--- config.mk ---
export PLATFORM = ihp-sg13g2
export DESIGN_NAME = pwm_multi_ch_flat
export DESIGN_NICKNAME = d
export VERILOG_FILES = /design/src/rtl/pwm_multi_ch_pkg.sv /design/src/rtl/pwm_multi_ch_if.sv /design/src/rtl/pwm_multi_ch_channel.sv /design/src/rtl/pwm_multi_ch.sv /design/src/flat_wrapper.sv
export SDC_FILE = /design/constraint.sdc
export NUM_CORES = 1
export LEC_CHECK = 0
export ABC_AREA = 1
export CAP_MARGIN = 20
export CORE_UTILIZATION = 45
export CTS_BUF_LIST = sg13g2_buf_8
export CTS_CLUSTER_SIZE = 4
export DETAILED_ROUTE_END_ITERATION = 7
export DONT_BUFFER_PORTS = 1
export PLACE_DENSITY_LB_ADDON = 0.12
export SYNTH_ARGS = -nofsm -noshare
export SYNTH_HDL_FRONTEND = slang
export SYNTH_SLANG_ARGS = --single-unit
--- constraint.sdc ---
create_clock -name clk -period 3.3 [get_ports clk]
set_input_delay 0 -clock clk [delete_from_list [all_inputs] [get_ports clk]]
set_output_delay 0 -clock clk [all_outputs]
set_load 0.02 [all_outputs]
--- src/rtl/pwm_multi_ch_pkg.sv ---
// Shared constants and helpers for the multi-channel PWM generator.
package pwm_pkg;

   localparam int unsigned DEF_CH    = 4;
   localparam int unsigned DEF_CNT_W = 16;

   // Output level before polarity inversion when a channel is idle (disabled).
   localparam logic IDLE_LVL = 1'b0;

   function automatic int unsigned duty_lsb(input int unsigned ch, input int unsigned w);
      return ch * w;
   endfunction

endpackage

--- src/rtl/pwm_multi_ch_if.sv ---
// Control/status bundle between the register block and the PWM generator.
interface pwm_multi_ch_if
   import pwm_pkg::*;
#(
   parameter int unsigned CH    = DEF_CH,
   parameter int unsigned CNT_W = DEF_CNT_W
);
   logic                  en;
   logic [CNT_W-1:0]      period;
   logic [CH*CNT_W-1:0]   duty;
   logic                  load;
   logic [CH-1:0]         pol;
   logic [CH-1:0]         pwm_out;
   logic                  cyc_start;
   logic                  pending;

   modport master (
      output en, period, duty, load, pol,
      input  pwm_out, cyc_start, pending
   );

   modport slave (
      input  en, period, duty, load, pol,
      output pwm_out, cyc_start, pending
   );
endinterface

--- src/rtl/pwm_multi_ch_channel.sv ---
// One PWM compare channel: double-buffered duty, magnitude compare, polarity, output register.
module pwm_channel
   import pwm_pkg::*;
#(
   parameter int unsigned CNT_W = DEF_CNT_W
) (
   input  logic             clk,
   input  logic             rst,
   input  logic             i_en,
   input  logic             i_load,
   input  logic             i_apply,
   input  logic             i_pending,
   input  logic [CNT_W-1:0] i_duty,
   input  logic [CNT_W-1:0] i_cnt,
   input  logic             i_pol,
   output logic             o_pwm
);
   logic [CNT_W-1:0] r_duty_pend;
   logic [CNT_W-1:0] r_duty_act;
   logic             r_pwm;
   logic             w_raw;

   assign w_raw = (i_cnt < r_duty_act);

   always_ff @(posedge clk or posedge rst) begin
      if (rst) begin
         r_duty_pend <= '0;
         r_duty_act  <= '0;
         r_pwm       <= 1'b0;
      end else begin
         // A load coinciding with an apply point bypasses the pending buffer.
         if (i_load && i_apply) begin
            r_duty_act <= i_duty;
         end else if (i_load) begin
            r_duty_pend <= i_duty;
         end else if (i_apply && i_pending) begin
            r_duty_act <= r_duty_pend;
         end
         r_pwm <= i_en ? (w_raw ^ i_pol) : (IDLE_LVL ^ i_pol);
      end
   end

   assign o_pwm = r_pwm;
endmodule

--- src/rtl/pwm_multi_ch.sv ---
// Multi-channel PWM: shared period counter, double-buffered period, CH compare channels.
module pwm_multi_ch
   import pwm_pkg::*;
#(
   parameter int unsigned CH    = DEF_CH,
   parameter int unsigned CNT_W = DEF_CNT_W
) (
   input logic           clk,
   input logic           rst,
   pwm_multi_ch_if.slave bus
);
   logic [CNT_W-1:0] r_cnt;
   logic [CNT_W-1:0] r_per_act;
   logic [CNT_W-1:0] r_per_pend;
   logic             r_pending;
   logic             r_cyc_start;
   logic             w_wrap;
   logic             w_apply;
   logic [CH-1:0]    w_pwm;

   assign w_wrap  = bus.en && (r_cnt == r_per_act);
   assign w_apply = w_wrap || !bus.en;

   // cyc_start is registered from cnt==0 so it lines up with the first pwm_out cycle of a period.
   always_ff @(posedge clk or posedge rst) begin
      if (rst) begin
         r_cnt       <= '0;
         r_cyc_start <= 1'b0;
      end else begin
         r_cyc_start <= bus.en && (r_cnt == '0);
         if (!bus.en || w_wrap) r_cnt <= '0;
         else                   r_cnt <= r_cnt + CNT_W'(1);
      end
   end

   always_ff @(posedge clk or posedge rst) begin
      if (rst) begin
         r_per_act  <= '0;
         r_per_pend <= '0;
         r_pending  <= 1'b0;
      end else begin
         if (bus.load && w_apply) begin
            r_per_act <= bus.period;
            r_pending <= 1'b0;
         end else if (bus.load) begin
            r_per_pend <= bus.period;
            r_pending  <= 1'b1;
         end else if (w_apply && r_pending) begin
            r_per_act <= r_per_pend;
            r_pending <= 1'b0;
         end
      end
   end

   for (genvar g = 0; g < CH; g++) begin : g_ch
      localparam int unsigned LSB = duty_lsb(g, CNT_W);
      pwm_channel #(.CNT_W(CNT_W)) u_ch (
         .clk       (clk),
         .rst       (rst),
         .i_en      (bus.en),
         .i_load    (bus.load),
         .i_apply   (w_apply),
         .i_pending (r_pending),
         .i_duty    (bus.duty[LSB +: CNT_W]),
         .i_cnt     (r_cnt),
         .i_pol     (bus.pol[g]),
         .o_pwm     (w_pwm[g])
      );
   end

   assign bus.pwm_out   = w_pwm;
   assign bus.cyc_start = r_cyc_start;
   assign bus.pending   = r_pending;
endmodule
--- src/flat_wrapper.sv ---
// flat-port wrapper written by rule: the top's interface ports become plain ports
module pwm_multi_ch_flat import pwm_pkg::*;
#(
   parameter int unsigned CH    = DEF_CH,
   parameter int unsigned CNT_W = DEF_CNT_W
)
  (clk, rst, bus_en, bus_period, bus_duty, bus_load, bus_pol, bus_pwm_out, bus_cyc_start, bus_pending);
  pwm_multi_ch_if #(.CH(CH), .CNT_W(CNT_W)) bus_i ();
  input logic clk;
  input logic rst;
  input wire logic [$bits(bus_i.en)-1:0] bus_en;
  input wire logic [$bits(bus_i.period)-1:0] bus_period;
  input wire logic [$bits(bus_i.duty)-1:0] bus_duty;
  input wire logic [$bits(bus_i.load)-1:0] bus_load;
  input wire logic [$bits(bus_i.pol)-1:0] bus_pol;
  output wire logic [$bits(bus_i.pwm_out)-1:0] bus_pwm_out;
  output wire logic [$bits(bus_i.cyc_start)-1:0] bus_cyc_start;
  output wire logic [$bits(bus_i.pending)-1:0] bus_pending;
  assign bus_i.en = bus_en;
  assign bus_i.period = bus_period;
  assign bus_i.duty = bus_duty;
  assign bus_i.load = bus_load;
  assign bus_i.pol = bus_pol;
  assign bus_pwm_out = bus_i.pwm_out;
  assign bus_cyc_start = bus_i.cyc_start;
  assign bus_pending = bus_i.pending;
  pwm_multi_ch #(.CH(CH), .CNT_W(CNT_W)) u_core (.clk(clk), .rst(rst), .bus(bus_i));
endmodule
Yosys cells after proc, flatten, opt, wreduce, memory -nomap -nowiden
Cells that the tools add are included.
{"block": "totals", "regBits": 182, "in_bits": 88, "output_inout_bits": 6, "wordCells": 63}
{"block": "classes", "n_addsub": 1, "order_cmp": 4, "n_eq_ne": 2, "muxes": 23, "bitwise_logic": 5, "n_reduce_logical": 11}
{"operator": "two-way mux 16 bit", "n": 16}
{"operator": "less-than comparator 16 bit", "n": 4}
{"operator": "adder 16 x 1 -> 16 bit (second input constant)", "n": 1}
{"operator": "== test 16 bit", "n": 1}
{"operator": "zero test 16 bit", "n": 1}
{"operator": "two-way mux 1 bit", "n": 7}
{"operator": "logical AND 1 bit", "n": 4}
{"operator": "AND reduction 2 bit", "n": 2}
{"operator": "XOR 1 bit", "n": 4}
{"operator": "nonzero test 3 bit", "n": 1}
{"operator": "!= test 2 x 1 -> 1 bit (second input constant)", "n": 1}
{"operator": "nonzero test 2 bit", "n": 1}
{"operator": "zero test 1 bit", "n": 1}
{"operator": "logical OR 1 bit", "n": 1}
{"operator": "NOT 1 bit", "n": 1}

Logic depth before layout (Yosys ltp)
Gate-level depths: netlist of the first run.
{"block": "logic_depth", "depth_word": 7, "depth_mapped": 19, "mapped_depth_nobuf": 18}

Modules after synthesis
Synthesis of the first run repeated with hierarchy kept, for this count alone.
{"block": "hier_totals", "hier_cells": 1179, "area_unflattened_um2": 17330.2}
{"module": "pwm_channel", "n_inst": 4, "cells_per_inst": 220, "area_per_inst_um2": 3207.6, "seq_area_each_um2": 1616.6}
{"module": "pwm_multi_ch", "n_inst": 1, "cells_per_inst": 299, "area_per_inst_um2": 4499.6, "seq_area_each_um2": 2449.4}

Worst setup path after synthesis of the first run
No wires, ideal clock.
{"block": "synth_path", "path_kind": "flip-flop to flip-flop", "startpoint": "register u_core.r_cnt[0]", "endpoint": "register u_core.r_cnt[15]", "setup_time_ns": 0.119, "arrival_ns": 1.314, "t_required_ns": 3.181, "setup_slack_ns": 1.867, "path_stages_with_launch": 17, "n_path_buf": 1, "cell_sequence": "dfrbpq_1 -> buf_16 -> nand2_2 -> nor2_2 -> nand2_2 -> nor2_2 -> nand2_2 -> nor2_2 -> nand2_2 -> nor2_2 -> nand2_2 -> nor2_2 -> nand2_2 -> nor3_2 -> and2_2 -> nor2_2 -> nor2_2"}
{"block": "synth_via", "elab_chain_len": 4, "word_cells_on_any_way": 5, "cone_classes": "add/sub: 1; eq/ne: 1; mux: 1; reduce/logical: 2"}
{"element": "from (decl)", "line": "pwm_multi_ch.sv:12", "rtl": "logic [CNT_W-1:0] r_cnt;"}
{"element": "from (signal assigned)", "line": "pwm_multi_ch.sv:32", "rtl": "else r_cnt <= r_cnt + CNT_W'(1);"}
{"element": "parallel branches: the longest is 3 deep, another holds adder 16 x 1 -> 16 bit"}
{"element": "two-way mux 16 bit *", "line": "pwm_multi_ch.sv:31", "rtl": "if (!bus.en || w_wrap) r_cnt <= '0;"}
Mark *: on every way between the ends.
A chain may end at the register's enable or synchronous reset.

Worst setup path after layout of the first run
{"block": "layout_path", "startpoint": "register u_core.r_cnt[3]", "endpoint": "register u_core.g_ch[2].u_ch.r_duty_act[1]"}
{"block": "layout_via", "elab_chain_len": 6, "word_cells_on_any_way": 9, "cone_classes": "eq/ne: 2; mux: 1; reduce/logical: 6"}
{"element": "== test 16 bit *", "line": "pwm_multi_ch.sv:21", "rtl": "assign w_wrap = bus.en && (r_cnt == r_per_act);"}
{"element": "logical AND 1 bit *", "line": "pwm_multi_ch.sv:21"}
{"element": "logical OR 1 bit *", "line": "pwm_multi_ch.sv:22", "rtl": "assign w_apply = w_wrap || !bus.en;"}
{"element": "logical AND 1 bit, on equally long branches", "line": "pwm_multi_ch_channel.sv:32, pwm_multi_ch_channel.sv:36"}
{"element": "!= test 2 x 1 -> 1 bit (no line) or nonzero test 2 bit (tied branches)"}
{"element": "AND reduction 2 bit (no line)"}
{"element": "to (signal assigned)", "line": "pwm_multi_ch_channel.sv:33", "rtl": "r_duty_act <= i_duty;"}
{"element": "to (signal assigned)", "line": "pwm_multi_ch_channel.sv:37", "rtl": "r_duty_act <= r_duty_pend;"}
{"element": "to (decl)", "line": "pwm_multi_ch_channel.sv:19", "rtl": "logic [CNT_W-1:0] r_duty_act;"}
Mark *: on every way between the ends. The rest lies on a longest branch, timed or not.

==> results.md, run 1 <==
* Status: finished with violations
* Violated checks: fanout limit
* Metal2 WL at 17.59 mm
* Max-fanout violation count at 1
* Most frequent cell after synthesis: nand2_1
* Relative slew slack at 87.35%
* Vias after detailed routing at between 8000 and 9000
* Ys Warns at 1
* Fin. max-slew vios at 0
* Well tap count at 0
* Commonest cells in the netlist: 328 x nand2_1, 182 x dfrbpq_1, 172 x o21ai_1, 147 x inv_1, 89 x a21oi_1
* Worst Reg-to-Reg Cells at 12
* HPWL Detailed at 26.34 mm
* Chip Height at around 230 um
* CP Max Fanout at 8
* Critical Path RT at roughly 3.5 ns
* Per-cell routed wire length at 25.13 um
* Min Clock Period, post-route at 2.296 ns
* Avg Vias per Cell at between 5 and 6
* Clock Skews at between 0.005 and 0.006 ns
* Seq cells post-synth at 182
* Syn_area_per_cell at 14.53 um^2
* Detail Route Antenna Nets at 0
* Placer congestion estimate at 0.4963
* Reg area at ~0.009 mm^2
* Reg-to-reg setup timing slack at roughly 1 ns
* Overall Power at 5.767 mW
* CTS buffer count at 49
* Peak Freq at 435.6 MHz
* Metal3 WL at roughly 16 mm
* Initial core utilization at between 40% and 50%
* All-layer global routing usage at 8.682%
* Die W at 230.4 um
* Share of layout cells above drive strength 1 at between 5 and 6%
* CP most frequent cell: buf_1
* Syn nets at 1271
* Fin nets at 1447
* Initial DRC count at 330
* Gr ovfl total at 0
* Critical Path, Cell by Cell: inv_1, a22oi_1, nand4_1, nor4_1, nor2_2, inv_2, nand2_1, buf_1, buf_1, buf_1, o21ai_1, nand2_1
* Number of I/O pins at 94
* RSZ-0062 raised after global routing: no
* Highest metal used: Metal5
* H-Tree Depth at 5
* Worst Setup SP: u_core.r_cnt[3]$_DFF_PP0_
* Setup CP Type: reg -> reg
* Critical path startpoint category: register
* RR Endpoint: u_core.g_ch[2].u_ch.r_duty_act[1]$_DFFE_PP0P_
* Post-Syn Area at approximately 0.017 mm^2
* WL Metal4 at around 740 um
* Placeable core area at 0.03757 mm^2
* # clock sinks at about 180
* Final Hold Violating Endpoints at 0
* Largest net degree at the start of global routing at 17
* Remaining DRCs at 0
* Critical R2R Launch: u_core.r_cnt[3]$_DFF_PP0_
* DR pass1 iterations at 4
* Die ar. at 0.05309 mm^2
* Part of the Yosys area used for sequential elements at 51.89%
* Post-CTS Resized at 0
* Worst slew pin tran at around 0.32 ns
* CTS tree: done
* Worst setup path endpoint: u_core.g_ch[2].u_ch.r_duty_act[1]$_DFFE_PP0P_
* MaxCap Viol Count at 0
* Area grow syn2layout at 14.92%
* First-pass GRT wire length at about 54 mm
* Critical path arrival at ~2.5 ns
* Root buf cell: buf_8
* Hold Path Class: in -> reg
* Pwr Density at 292.0 mW/mm^2
* Clock-pin slew on the worst setup and hold paths at ~0.03 ns
* Leakage at ~1200 nW
* Area leader, netlist: dfrbpq_1
* Std cell rows at between 50 and 60
* Final Setup Violations at 0
* Multi-input logic area at 0.006503 mm^2
* Skew-Pair Late Insertion Delay at ~0.31 ns
* Max incr delay on CP at 0.30 ns
* Initial antenna violation count at 0
* Worst hold margin at approximately 0.053 ns
* Main synth FF type: dfrbpq_1
* Setup TNS at 0 ns
* Synth cell types at 29
* IO Port Bufs at 0
* Maximum VDD drop at around 5.9 mV
* Vias in the first global route at just over 8000
* Post-synth top area share at roughly half
* Worst path slowest cell: dfrbpq_1
* Fillers at 2146
* Period utilisation layout at between 60 and 70%
* CTS Buffer Depth at 3
* CP Capture Type: register
* WL final at 34.45 mm
* Dominant cells by area after synthesis: dfrbpq_1 52%, nand2_1 14%, o21ai_1 9.1%
* Post-Syn Instances at 1183
[registers in the layout, summed over array words and instances (netlist names)]
name	cells
u_core.bus.cyc_start	1
u_core.bus.pending	1
u_core.g_ch.u_ch.o_pwm	4
u_core.g_ch.u_ch.r_duty_act	64
u_core.g_ch.u_ch.r_duty_pend	64
u_core.r_cnt	16
u_core.r_per_act	16
u_core.r_per_pend	16
[cells in the final DEF, fill, tap and decap left out, drive strengths merged]
master,synthesis,layout
a221oi,2,2
and3,1,1
nand4,5,5
and2,2,2
antennanp,0,4
nor4,11,11
nor2,63,63
dlygate4sd3,0,88
a22oi,23,23
xnor2,7,7
nor2b,11,11
xor2,5,5
nand3,13,13
nand2b,11,11
nor3,24,24
a21oi,89,89
o21ai,172,172
dfrbpq,182,182
inv,154,164
nand2,334,334
buf,74,160
[what timing repair did]
action | 4_1_cts | 5_1_grt
endpoints found under the hold margin | 166 | 0
setup buffers | 0 | 0
hold buffers | 88 | 0
[critical path: cells and delay by family, from the launching register on]
| family | cells | cell delay (ns) |
|---|---|---|
| AOI/OAI and AO/OA | 2 | 0.29 |
| and+or+nand+nor | 5 | 0.82 |
| buffers and inverters | 5 | 0.76 |
| DFF | 1 | 0.30 |
[area by class of cell]
type | count | share of cell area [%]
Clock buffer | 49 | 5.853
Inverter | 154 | 4.327
Timing Repair Buffer | 199 | 11.36
Antenna cell | 4 | 0.1103
Clock inverter | 10 | 0.2756
Sequential cell | 182 | 45.15
Multi-Input combinational cell | 773 | 32.93
[routing by layer]
metal / global-route usage, % / vias to the layer above
Metal5: 0 / -
Metal1: - / 4285
Metal3: 14.69 / 117
Metal4: 0.04075 / 2
Metal2: 20.58 / 3598
[cell families (layout without fill, tap and decap cells)]
kind of cell,Yosys count,count (layout),synth area share (%)
and+or+nand+nor,475,475,21.42
AOI/OAI and AO/OA,286,286,15.40
buffers and inverters,228,412,10.27
DFF,182,182,51.89
xor gates and xnor gates,12,12,1.014
other,0,4,0
[worst min path at each step]
stage | start | end | slack (ns) | depth (start not counted)
finish | bus_en | u_core.bus.cyc_start$_DFF_PP0_ | 0.05 | 4
global route | bus_en | u_core.bus.cyc_start$_DFF_PP0_ | 0.06 | 4
CTS | bus_en | u_core.bus.cyc_start$_DFF_PP0_ | 0.04 | 4
detailed placement | bus_duty[28] | u_core.g_ch[1].u_ch.r_duty_pend[12]$_DFFE_PP0P_ | 0.10 | 2
global placement | bus_pol[0] | u_core.g_ch[0].u_ch.o_pwm$_DFF_PP0_ | 0.1 | 2
floorplan | bus_pol[0] | u_core.g_ch[0].u_ch.o_pwm$_DFF_PP0_ | 0.1 | 2
[stage by stage]
stage                     cells  setup WS (ns)  cell area [um^2]  utilization, %
final                      1371          1.004             19750           52.56
after CTS                  1367         0.9750             19730           52.51
after global placement     1220          1.024             17080           45.46
after floorplan            1183       0.001980             17180               -
after detailed placement   1220         0.9835             17080           45.46
after global routing       1367         0.7933             19730           52.51
[power by group]
group | switching (mW) | total, mW | internal, mW
Sequential | 0.122 | 3.46 | 3.33
Clock | 0.652 | 1.75 | 1.10
Combinational | 0.316 | 0.561 | 0.245
Note: power is estimated with default switching activity, not from simulation.
==> inputs of run 2 (changes only) <==
--- a/config.mk
+++ b/config.mk
@@ -5,7 +5,7 @@
 export SDC_FILE = /design/constraint.sdc
 export NUM_CORES = 1
 export LEC_CHECK = 0
-export ABC_AREA = 1
+export ABC_AREA = 0
 export CAP_MARGIN = 20
 export CORE_UTILIZATION = 45
 export CTS_BUF_LIST = sg13g2_buf_8
==> constraint.sdc (replaced) <==
create_clock -name clk -period 2.1 [get_ports clk]
set_input_delay 0 -clock clk [delete_from_list [all_inputs] [get_ports clk]]
set_output_delay 0 -clock clk [all_outputs]
set_load 0.02 [all_outputs]
==> run 2 against run 1 <==
The run still ends with fanout limit unresolved. Register-to-register slack lost 0.73 ns. Fmax grew 26%. Wire length shrank 0.19%. Flip-flop and latch count is the same. Sequential share of layout area shrank 0.24 points. Die area is essentially flat. Non-clock buffer count grew 20. Synthesized area shrank 0.11%. Final cell count shrank 14%. Critical path type unchanged. Hold slack lost 0.036 ns. Global-route usage shrank 0.12 points. First-iteration DRC count shrank 14%.
==> results.md, run 2 <==
* Status: finished with violations (unchanged)
* Violated checks: fanout limit (unchanged)
* Area grow syn2layout at 15.65% (was 14.92%)
* Max-fanout violation count at 1 (unchanged)
* Post-synth top area share at 51.94% (was 51.89%)
* Ys Warns at 1 (unchanged)
* Most frequent cells in the layout: 189 x o21ai_1, 182 x dfrbpq_1, 121 x buf_1 (was 328 x nand2_1, 182 x dfrbpq_1, 172 x o21ai_1)
* Net Sw Frac at 18.78% (was 18.91%)
* Critical Path RT at 2.29 ns (was 3.48 ns)
* Combinational power share at 10.8% (was 9.7%)
* H-Tree Depth at 5 (unchanged)
* Per-cell routed wire length at 29.11 um (was 25.13 um)
* Metal2 WL at 18.33 mm (was 17.59 mm)
* Vias after detailed routing at 7308 (was 8002)
* Critical path startpoint category: register (unchanged)
* Clock Skews at 0.01440 ns (was 0.005548 ns)
* Placeable core area at 0.03757 mm^2 (unchanged)
* Die ar. at 0.05304 mm^2 (was 0.05309 mm^2)
* Min Clock Period, post-route at 1.824 ns (was 2.296 ns)
* CP Capture Type: register (unchanged)
* IO Port Bufs at 0 (unchanged)
* Largest regs: u_core.g_ch.u_ch.r_duty_act (64), u_core.g_ch.u_ch.r_duty_pend (64) (unchanged)
* Leakage at 1238 nW (was 1230 nW)
* WL Metal4 at 714 um (was 744 um)
* Initial core utilization at 45.69% (was 45.74%)
* Pwr Density at 469.9 mW/mm^2 (was 292.0 mW/mm^2)
* Setup Fix Bufs, Post-CTS at 0 (unchanged)
* Overall Power at 9.329 mW (was 5.767 mW)
* Remaining DRCs at 0 (unchanged)
* Worst Reg-to-Reg Cells at 9 (was 12)
* Period utilisation layout at 86.86% (was 69.57%)
* Root buf cell: buf_8 (unchanged)
* Placer congestion estimate at 0.4919 (was 0.4963)
* Seq cells post-synth at 182 (unchanged)
* All-layer global routing usage at 8.564% (was 8.682%)
* Dominant cells by area after synthesis: dfrbpq_1 52%, o21ai_1 10%, mux2_1 8.5% (was dfrbpq_1 52%, nand2_1 14%, o21ai_1 9.1%)
* Post-Syn Instances at 976 (was 1183)
* Top delay family on crit path: buffers and inverters (was simple AND/OR/NAND/NOR gates)
* Syn_area_per_cell at 17.59 um^2 (was 14.53 um^2)
* Buf/Inv on CP at 2 (was 5)
* Chip Height at 230.3 um (was 230.4 um)
* Die W at 230.3 um (was 230.4 um)
* Final Hold Violating Endpoints at 0 (unchanged)
* Gr ovfl total at 0 (unchanged)
* DR pass1 iterations at 4 (unchanged)
* Vias in the first global route at 7832 (was 8191)
* Internal power at 7.575 mW (was 4.676 mW)
* HPWL Detailed at 24.96 mm (was 26.34 mm)
* Seq pwr share at 59.7% (was 59.9%)
* Skew-Pair Late Insertion Delay at 0.31 ns (about the same)
* Initial antenna violation count at 0 (unchanged)
* Fin. max-slew vios at 0 (unchanged)
* Worst path slowest cell: dlygate4sd3_1 (was dfrbpq_1)
* Critical Path, Cell by Cell: buf_1, nor2b_1, nor4_1, nor3_1, o21ai_1, a21oi_1, a21oi_1, xnor2_1, dlygate4sd3_1 (was inv_1, a22oi_1, nand4_1, nor4_1, nor2_2, inv_2, nand2_1, buf_1, buf_1, buf_1, o21ai_1, nand2_1)
* Avg Vias per Cell at 6.188 (was 5.837)
* Reg-to-reg setup timing slack at 0.28 ns (was 1.00 ns)
* CP most frequent cell: a21oi_1 (was buf_1)
* Part of the Yosys area used for sequential elements at 51.94% (was 51.89%)
* Switching power total at 1.752 mW (was 1.090 mW)
* Largest net degree at the start of global routing at 81 (was 17)
* Initial DRC count at 285 (was 330)
* # clock sinks at 182 (unchanged)
* Hold path depth at 3 (was 4)
* CTS tree: done (unchanged)
* Maximum VDD drop at 4.653 mV (was 5.930 mV)
* Syn nets at 1064 (was 1271)
* Detail Route Antenna Nets at 0 (unchanged)
* Area leader, netlist: dfrbpq_1 (unchanged)
* Antenna diodes at 0 (was 4)
* Metal3 WL at 15.33 mm (was 16.07 mm)
* Main synth FF type: dfrbpq_1 (unchanged)
* Critical path arrival at 2.01 ns (was 2.48 ns)
* Clk pwr share at 29.5% (was 30.3%)
* Synth cell types at 31 (was 29)
* CP Max Fanout at 8 (unchanged)
* Hold endpoint: u_core.g_ch[1].u_ch.o_pwm$_DFF_PP0_ (was u_core.bus.cyc_start$_DFF_PP0_)
* Relative slew slack at 86.74% (was 87.35%)
* Fin nets at 1261 (was 1447)
* WL final at 34.38 mm (was 34.45 mm)
* CTS buffer count at 49 (unchanged)
* RSZ-0062 raised after global routing: no (unchanged)
* Hold_sp: bus_en (unchanged)
* Commonest cells in the netlist: 189 x o21ai_1, 182 x dfrbpq_1, 109 x nand2b_1, 96 x nand2_1, 80 x mux2_1 (was 328 x nand2_1, 182 x dfrbpq_1, 172 x o21ai_1, 147 x inv_1, 89 x a21oi_1)
* Peak Freq at 548.2 MHz (was 435.6 MHz)
* Worst slew pin tran at 0.3324 ns (was 0.3173 ns)
* Critical R2R Launch: u_core.r_cnt[9]$_DFF_PP0_ (was u_core.r_cnt[3]$_DFF_PP0_)
* Hold Path Class: in -> reg (unchanged)
* Std cell rows at 51 (unchanged)
* First-pass GRT wire length at 52.51 mm (was 54.31 mm)
* Share of layout cells above drive strength 1 at 5.165% (was 5.267%)
* Well tap count at 0 (unchanged)
* Critical Path Stages at 9 (was 12)
* Setup CP Type: reg -> reg (unchanged)
* Max incr delay on CP at 0.37 ns (was 0.30 ns)
* Final Setup Violations at 0 (unchanged)
* Most frequent cell after synthesis: o21ai_1 (was nand2_1)
* Fillers at 2080 (was 2146)
* Most common cell after layout, fill and taps aside: o21ai_1 (was nand2_1)
* MaxCap Viol Count at 0 (unchanged)
* Setup TNS at 0 ns (unchanged)
* Post-Syn Area at 0.01717 mm^2 (was 0.01718 mm^2)
* Number of I/O pins at 94 (unchanged)
* RR Endpoint: u_core.g_ch[0].u_ch.o_pwm$_DFF_PP0_ (was u_core.g_ch[2].u_ch.r_duty_act[1]$_DFFE_PP0P_)
* Clock-pin slew on the worst setup and hold paths at 0.03 ns (about the same)
* CTS Buffer Depth at 3 (unchanged)
## run 2: changes by cell type in the layout (fill, tap and decap cells not counted), sizes merged, moves of 17 or more
cell	change
nor2b	+25
nand2b	+98
mux2	+80
nand2	-238
o21ai	+17
a21oi	-68
xor2	+20
nor2	-31
inv	-114
buf	+17
## run 2: routing by layer
metal	vias to the layer above	share of wire, %	global-route usage [%]
Metal3	75	45	13.85
Metal5	-	0.038	0
Metal4	2	2.1	0.3386
Metal2	3351	53	20.77
Metal1	3880	-	-
## run 2: final cells by class
class,instances,area [um^2],share of cell area (%)
sequential,182,8916,44.91
inverter,40,219.5,1.106
multi-input combinational,681,7074,35.63
clock buffer,49,1156,5.822
clock inverter,10,54.43,0.2742
timing repair buffer,219,2433,12.26
## run 2: worst register-to-register path, delay by kind of cell (launching register included)
family | cells | stage delay [ns]
DFF | 1 | 0.31
AOI/OAI and AO/OA | 3 | 0.33
and+or+nand+nor | 3 | 0.39
xor gates and xnor gates | 1 | 0.11
buffers and inverters | 2 | 0.58
## run 2: repair_timing
action                                  4_1_cts  5_1_grt
endpoints found under the setup margin        0        0
endpoints found under the hold margin       177        0
resized for setup                             0        0
hold buffers                                 91        0
## run 2: cell families after synthesis
family	after synthesis	share of synthesized area [%]
buffers and inverters	113	6.849
AND/OR/NAND/NOR	326	16.39
AO/OA/AOI/OAI	234	12.89
XOR/XNOR	41	3.467
multiplexers	80	8.456
flip-flops	182	51.94
## run 2: power by group through the flow
stage | logic (mW) | registers, mW | clock network [mW]
after floorplan | 0.751 | 5.51 | 0
after global placement | 0.849 | 5.61 | 0
after detailed placement | 0.861 | 5.61 | 0
after CTS | 1.01 | 5.58 | 2.78
after global routing | 1.13 | 5.62 | 2.92
final | 1.01 | 5.57 | 2.75
## run 2: per-stage QoR
stage | setup WS [ns] | util [%] | hold WS (ns) | instance area (um^2) | std cells
global placement | 0.3349 | 45.40 | 0.08608 | 17060 | 1017
global route | 0.1055 | 52.84 | 0.01698 | 19850 | 1181
floorplan | 0.3209 | - | 0.08329 | 17170 | 976
detailed placement | 0.3302 | 45.40 | 0.08916 | 17060 | 1017
CTS | 0.1558 | 52.57 | 0.009741 | 19750 | 1167
finish | 0.2759 | 52.84 | 0.01714 | 19850 | 1181
## run 2: worst max-delay path by stage
stage,start,to
final,u_core.r_cnt[9]$_DFF_PP0_,u_core.g_ch[0].u_ch.o_pwm$_DFF_PP0_
after global routing,u_core.r_cnt[9]$_DFF_PP0_,u_core.g_ch[0].u_ch.o_pwm$_DFF_PP0_
after floorplan,rst,u_core.bus.cyc_start$_DFF_PP0_
after detailed placement,u_core.r_cnt[13]$_DFF_PP0_,u_core.g_ch[3].u_ch.r_duty_act[13]$_DFFE_PP0P_
after global placement,u_core.r_cnt[10]$_DFF_PP0_,u_core.g_ch[3].u_ch.r_duty_act[12]$_DFFE_PP0P_
after CTS,bus_load,u_core.bus.pending$_DFFE_PP0P_
==> inputs of run 3 (changes only) <==
--- a/config.mk
+++ b/config.mk
@@ -7,6 +7,7 @@
 export LEC_CHECK = 0
 export ABC_AREA = 0
 export CAP_MARGIN = 20
+export CORE_ASPECT_RATIO = 0.8
 export CORE_UTILIZATION = 45
 export CTS_BUF_LIST = sg13g2_buf_8
 export CTS_CLUSTER_SIZE = 4
==> run 3 against run 2 <==
The flow still finishes with violations (fanout limit). Clock power about the same. Via count hardly changed. Utilization increased by 0.79 points. Combinational power about the same. Hold slack worse by 0.0077 ns. Critical path type unchanged. Highest routed layer is now Metal4.
==> results.md, run 3 (synthesized netlist as in run 2, its figures left out) <==
* Status: finished with violations (unchanged)
* Violated checks: fanout limit (unchanged)
* Initial antenna violation count at 0 (unchanged)
* Vias in the first global route at 7727 (was 7832)
* WL Metal4 at 556 um (was 714 um)
* Clock Skews at 0.006495 ns (was 0.01440 ns)
* Relative slew slack at 83.92% (was 86.74%)
* Per-cell routed wire length at 29.07 um (was 29.11 um)
* Hold Path Class: in -> reg (unchanged)
* CTS buffer count at 49 (unchanged)
* Fin area at 0.01988 mm^2 (was 0.01985 mm^2)
* # clock sinks at 182 (unchanged)
* Chip Height at 209.7 um (was 230.3 um)
* Placer congestion estimate at 0.4831 (was 0.4919)
* Maximum VDD drop at 19.00 mV (was 4.653 mV)
* Most common cell after layout, fill and taps aside: o21ai_1 (unchanged)
* CTS Buffer Depth at 3 (unchanged)
* Well tap count at 0 (unchanged)
* Fin nets at 1255 (was 1261)
* Area grow syn2layout at 15.82% (was 15.65%)
* Final Setup Violations at 0 (unchanged)
* RSZ-0062 raised after global routing: no (unchanged)
* Share of layout cells above drive strength 1 at 6.043% (was 5.165%)
* Remaining DRCs at 0 (unchanged)
* WL final at 34.15 mm (was 34.38 mm)
* Final Hold Violating Endpoints at 0 (unchanged)
* Initial DRC count at 320 (was 285)
* HPWL Detailed at 25.20 mm (was 24.96 mm)
* Buf/Inv on CP at 2 (unchanged)
* Most frequent cells in the layout: 189 x o21ai_1, 182 x dfrbpq_1, 109 x nand2b_1 (was 189 x o21ai_1, 182 x dfrbpq_1, 121 x buf_1)
* Worst Reg-to-Reg Cells at 9 (unchanged)
* CP Capture Type: register (unchanged)
* Die W at 253.4 um (was 230.3 um)
* Largest net degree at the start of global routing at 83 (was 81)
* Pwr Density at 468.2 mW/mm^2 (was 469.9 mW/mm^2)
* Critical path startpoint category: register (unchanged)
* Root buf cell: buf_8 (unchanged)
* Number of I/O pins at 94 (unchanged)
* Skew-Pair Late Insertion Delay at 0.31 ns (about the same)
* Metal2 WL at 17.87 mm (was 18.33 mm)
* IO Port Bufs at 0 (unchanged)
* Post-Place Cells at 1013 (was 1017)
* CTS tree: done (unchanged)
* Metal3 WL at 15.73 mm (was 15.33 mm)
* Max incr delay on CP at 0.37 ns (about the same)
* Vias after detailed routing at 7309 (was 7308)
* Fin. max-slew vios at 0 (unchanged)
* Die ar. at 0.05313 mm^2 (was 0.05304 mm^2)
* Top delay family on crit path: simple AND/OR/NAND/NOR gates (was buffers and inverters)
* Std cell rows at 45 (was 51)
* Setup CP Type: reg -> reg (unchanged)
* DR pass1 iterations at 4 (unchanged)
* Largest regs: u_core.g_ch.u_ch.r_duty_act (64), u_core.g_ch.u_ch.r_duty_pend (64) (unchanged)
* H-Tree Depth at 5 (unchanged)
* Setup Fix Bufs, Post-CTS at 0 (unchanged)
* Avg Vias per Cell at 6.220 (was 6.188)
* First-pass GRT wire length at 52.59 mm (was 52.51 mm)
* Worst slew pin tran at 0.4032 ns (was 0.3324 ns)
* Detail Route Antenna Nets at 0 (unchanged)
* Worst path slowest cell: dlygate4sd3_1 (unchanged)
* Antenna diodes at 0 (unchanged)
* Fillers at 2013 (was 2080)
* Critical Path Stages at 9 (unchanged)
* Min Clock Period, post-route at 1.866 ns (was 1.824 ns)
* Finished Layout Cells at 1175 (was 1181)
* Setup TNS at 0 ns (unchanged)
* Gr ovfl total at 0 (unchanged)
* DP Area at 0.01710 mm^2 (was 0.01706 mm^2)
* CP Max Fanout at 8 (unchanged)
* Period utilisation layout at 88.88% (was 86.86%)
* MaxCap Viol Count at 0 (unchanged)
* Clock-pin slew on the worst setup and hold paths at 0.03 ns (about the same)
* Critical Path RT at 2.29 ns (about the same)
* Placeable core area at 0.03707 mm^2 (was 0.03757 mm^2)
* Peak Freq at 535.8 MHz (was 548.2 MHz)
* Leakage at 1214 nW (was 1238 nW)
* Overall Power at 9.308 mW (was 9.329 mW)
* Critical path arrival at 2.05 ns (was 2.01 ns)
* CP most frequent cell: nor2b_1 (was a21oi_1)
* Critical Path, Cell by Cell: buf_1, nor2b_1, nor4_1, nor2b_1, or4_1, a221oi_1, a21oi_1, xnor2_1, dlygate4sd3_1 (was buf_1, nor2b_1, nor4_1, nor3_1, o21ai_1, a21oi_1, a21oi_1, xnor2_1, dlygate4sd3_1)
* All-layer global routing usage at 8.344% (was 8.564%)
* Max-fanout violation count at 1 (unchanged)
* Initial core utilization at 46.31% (was 45.69%)
* Hold path depth at 3 (unchanged)
==> run 3: cell types whose count changed in the layout (fill, tap and decap cells not counted), sizes merged <==
cell and change:
buf -5, dlygate4sd3 -1
==> run 3: final timing paths <==
| path | from | endpoint | slack, ns |
|---|---|---|---|
| setup / recovery | u_core.r_cnt[15]$_DFF_PP0_ | u_core.g_ch[0].u_ch.o_pwm$_DFF_PP0_ | 0.23 |
| hold / removal | bus_load | u_core.r_per_act[1]$_DFFE_PP0P_ | 0.009 |
| setup reg to reg | u_core.r_cnt[15]$_DFF_PP0_ | u_core.g_ch[0].u_ch.o_pwm$_DFF_PP0_ | 0.23 |
| hold reg to reg | u_core.g_ch[0].u_ch.r_duty_act[12]$_DFFE_PP0P_ | u_core.g_ch[0].u_ch.r_duty_act[12]$_DFFE_PP0P_ | 0.28 |
| max in group asynchronous | rst | u_core.g_ch[0].u_ch.r_duty_pend[13]$_DFFE_PP0P_ | 1.01 |
| min in group asynchronous | rst | u_core.g_ch[3].u_ch.r_duty_act[5]$_DFFE_PP0P_ | 0.29 |
==> run 3: routing by layer <==
layer	GRT usage [%]	part of all wire, %	up-vias
Metal5	0	0	-
Metal4	0	1.6	0
Metal3	13.96	46	68
Metal2	20.02	52	3385
Metal1	-	-	3856
==> run 3: area by class of cell <==
class	count	area, um^2	share of cell area, %
Sequential cell	182	8916	44.84
Multi-Input combinational cell	681	7087	35.65
Timing Repair Buffer	213	2449	12.32
Clock buffer	49	1156	5.813
Inverter	40	219.5	1.104
Clock inverter	10	54.43	0.2738
==> run 3: power breakdown <==
part | internal [mW] | switching (mW)
registers | 5.31 | 0.247
logic | 0.548 | 0.472
clock network | 1.72 | 1.01
==> run 3: metrics by stage <==
stage / setup slack (ns) / hold slack (ns) / util [%]
6_report: 0.2336 / 0.009463 / 53.64
3_3_place_gp: 0.1106 / 0.08645 / 46.12
5_1_grt: 0.005446 / 0.02486 / 53.64
2_1_floorplan: 0.3209 / 0.08329 / -
3_5_place_dp: 0.04924 / 0.08855 / 46.12
4_1_cts: 0.03319 / 0.02856 / 53.35
==> run 3: worst min-delay path: cells and delay by family <==
kind               cells  cell delay (ns)
and+or+nand+nor        1             0.12
AOI/OAI and AO/OA      2             0.16
==> run 3: repair_timing <==
item,CTS,global route
gates resized for setup,0,2
setup endpoints to repair,0,73
hold endpoints to repair,170,0
hold buffers,90,0
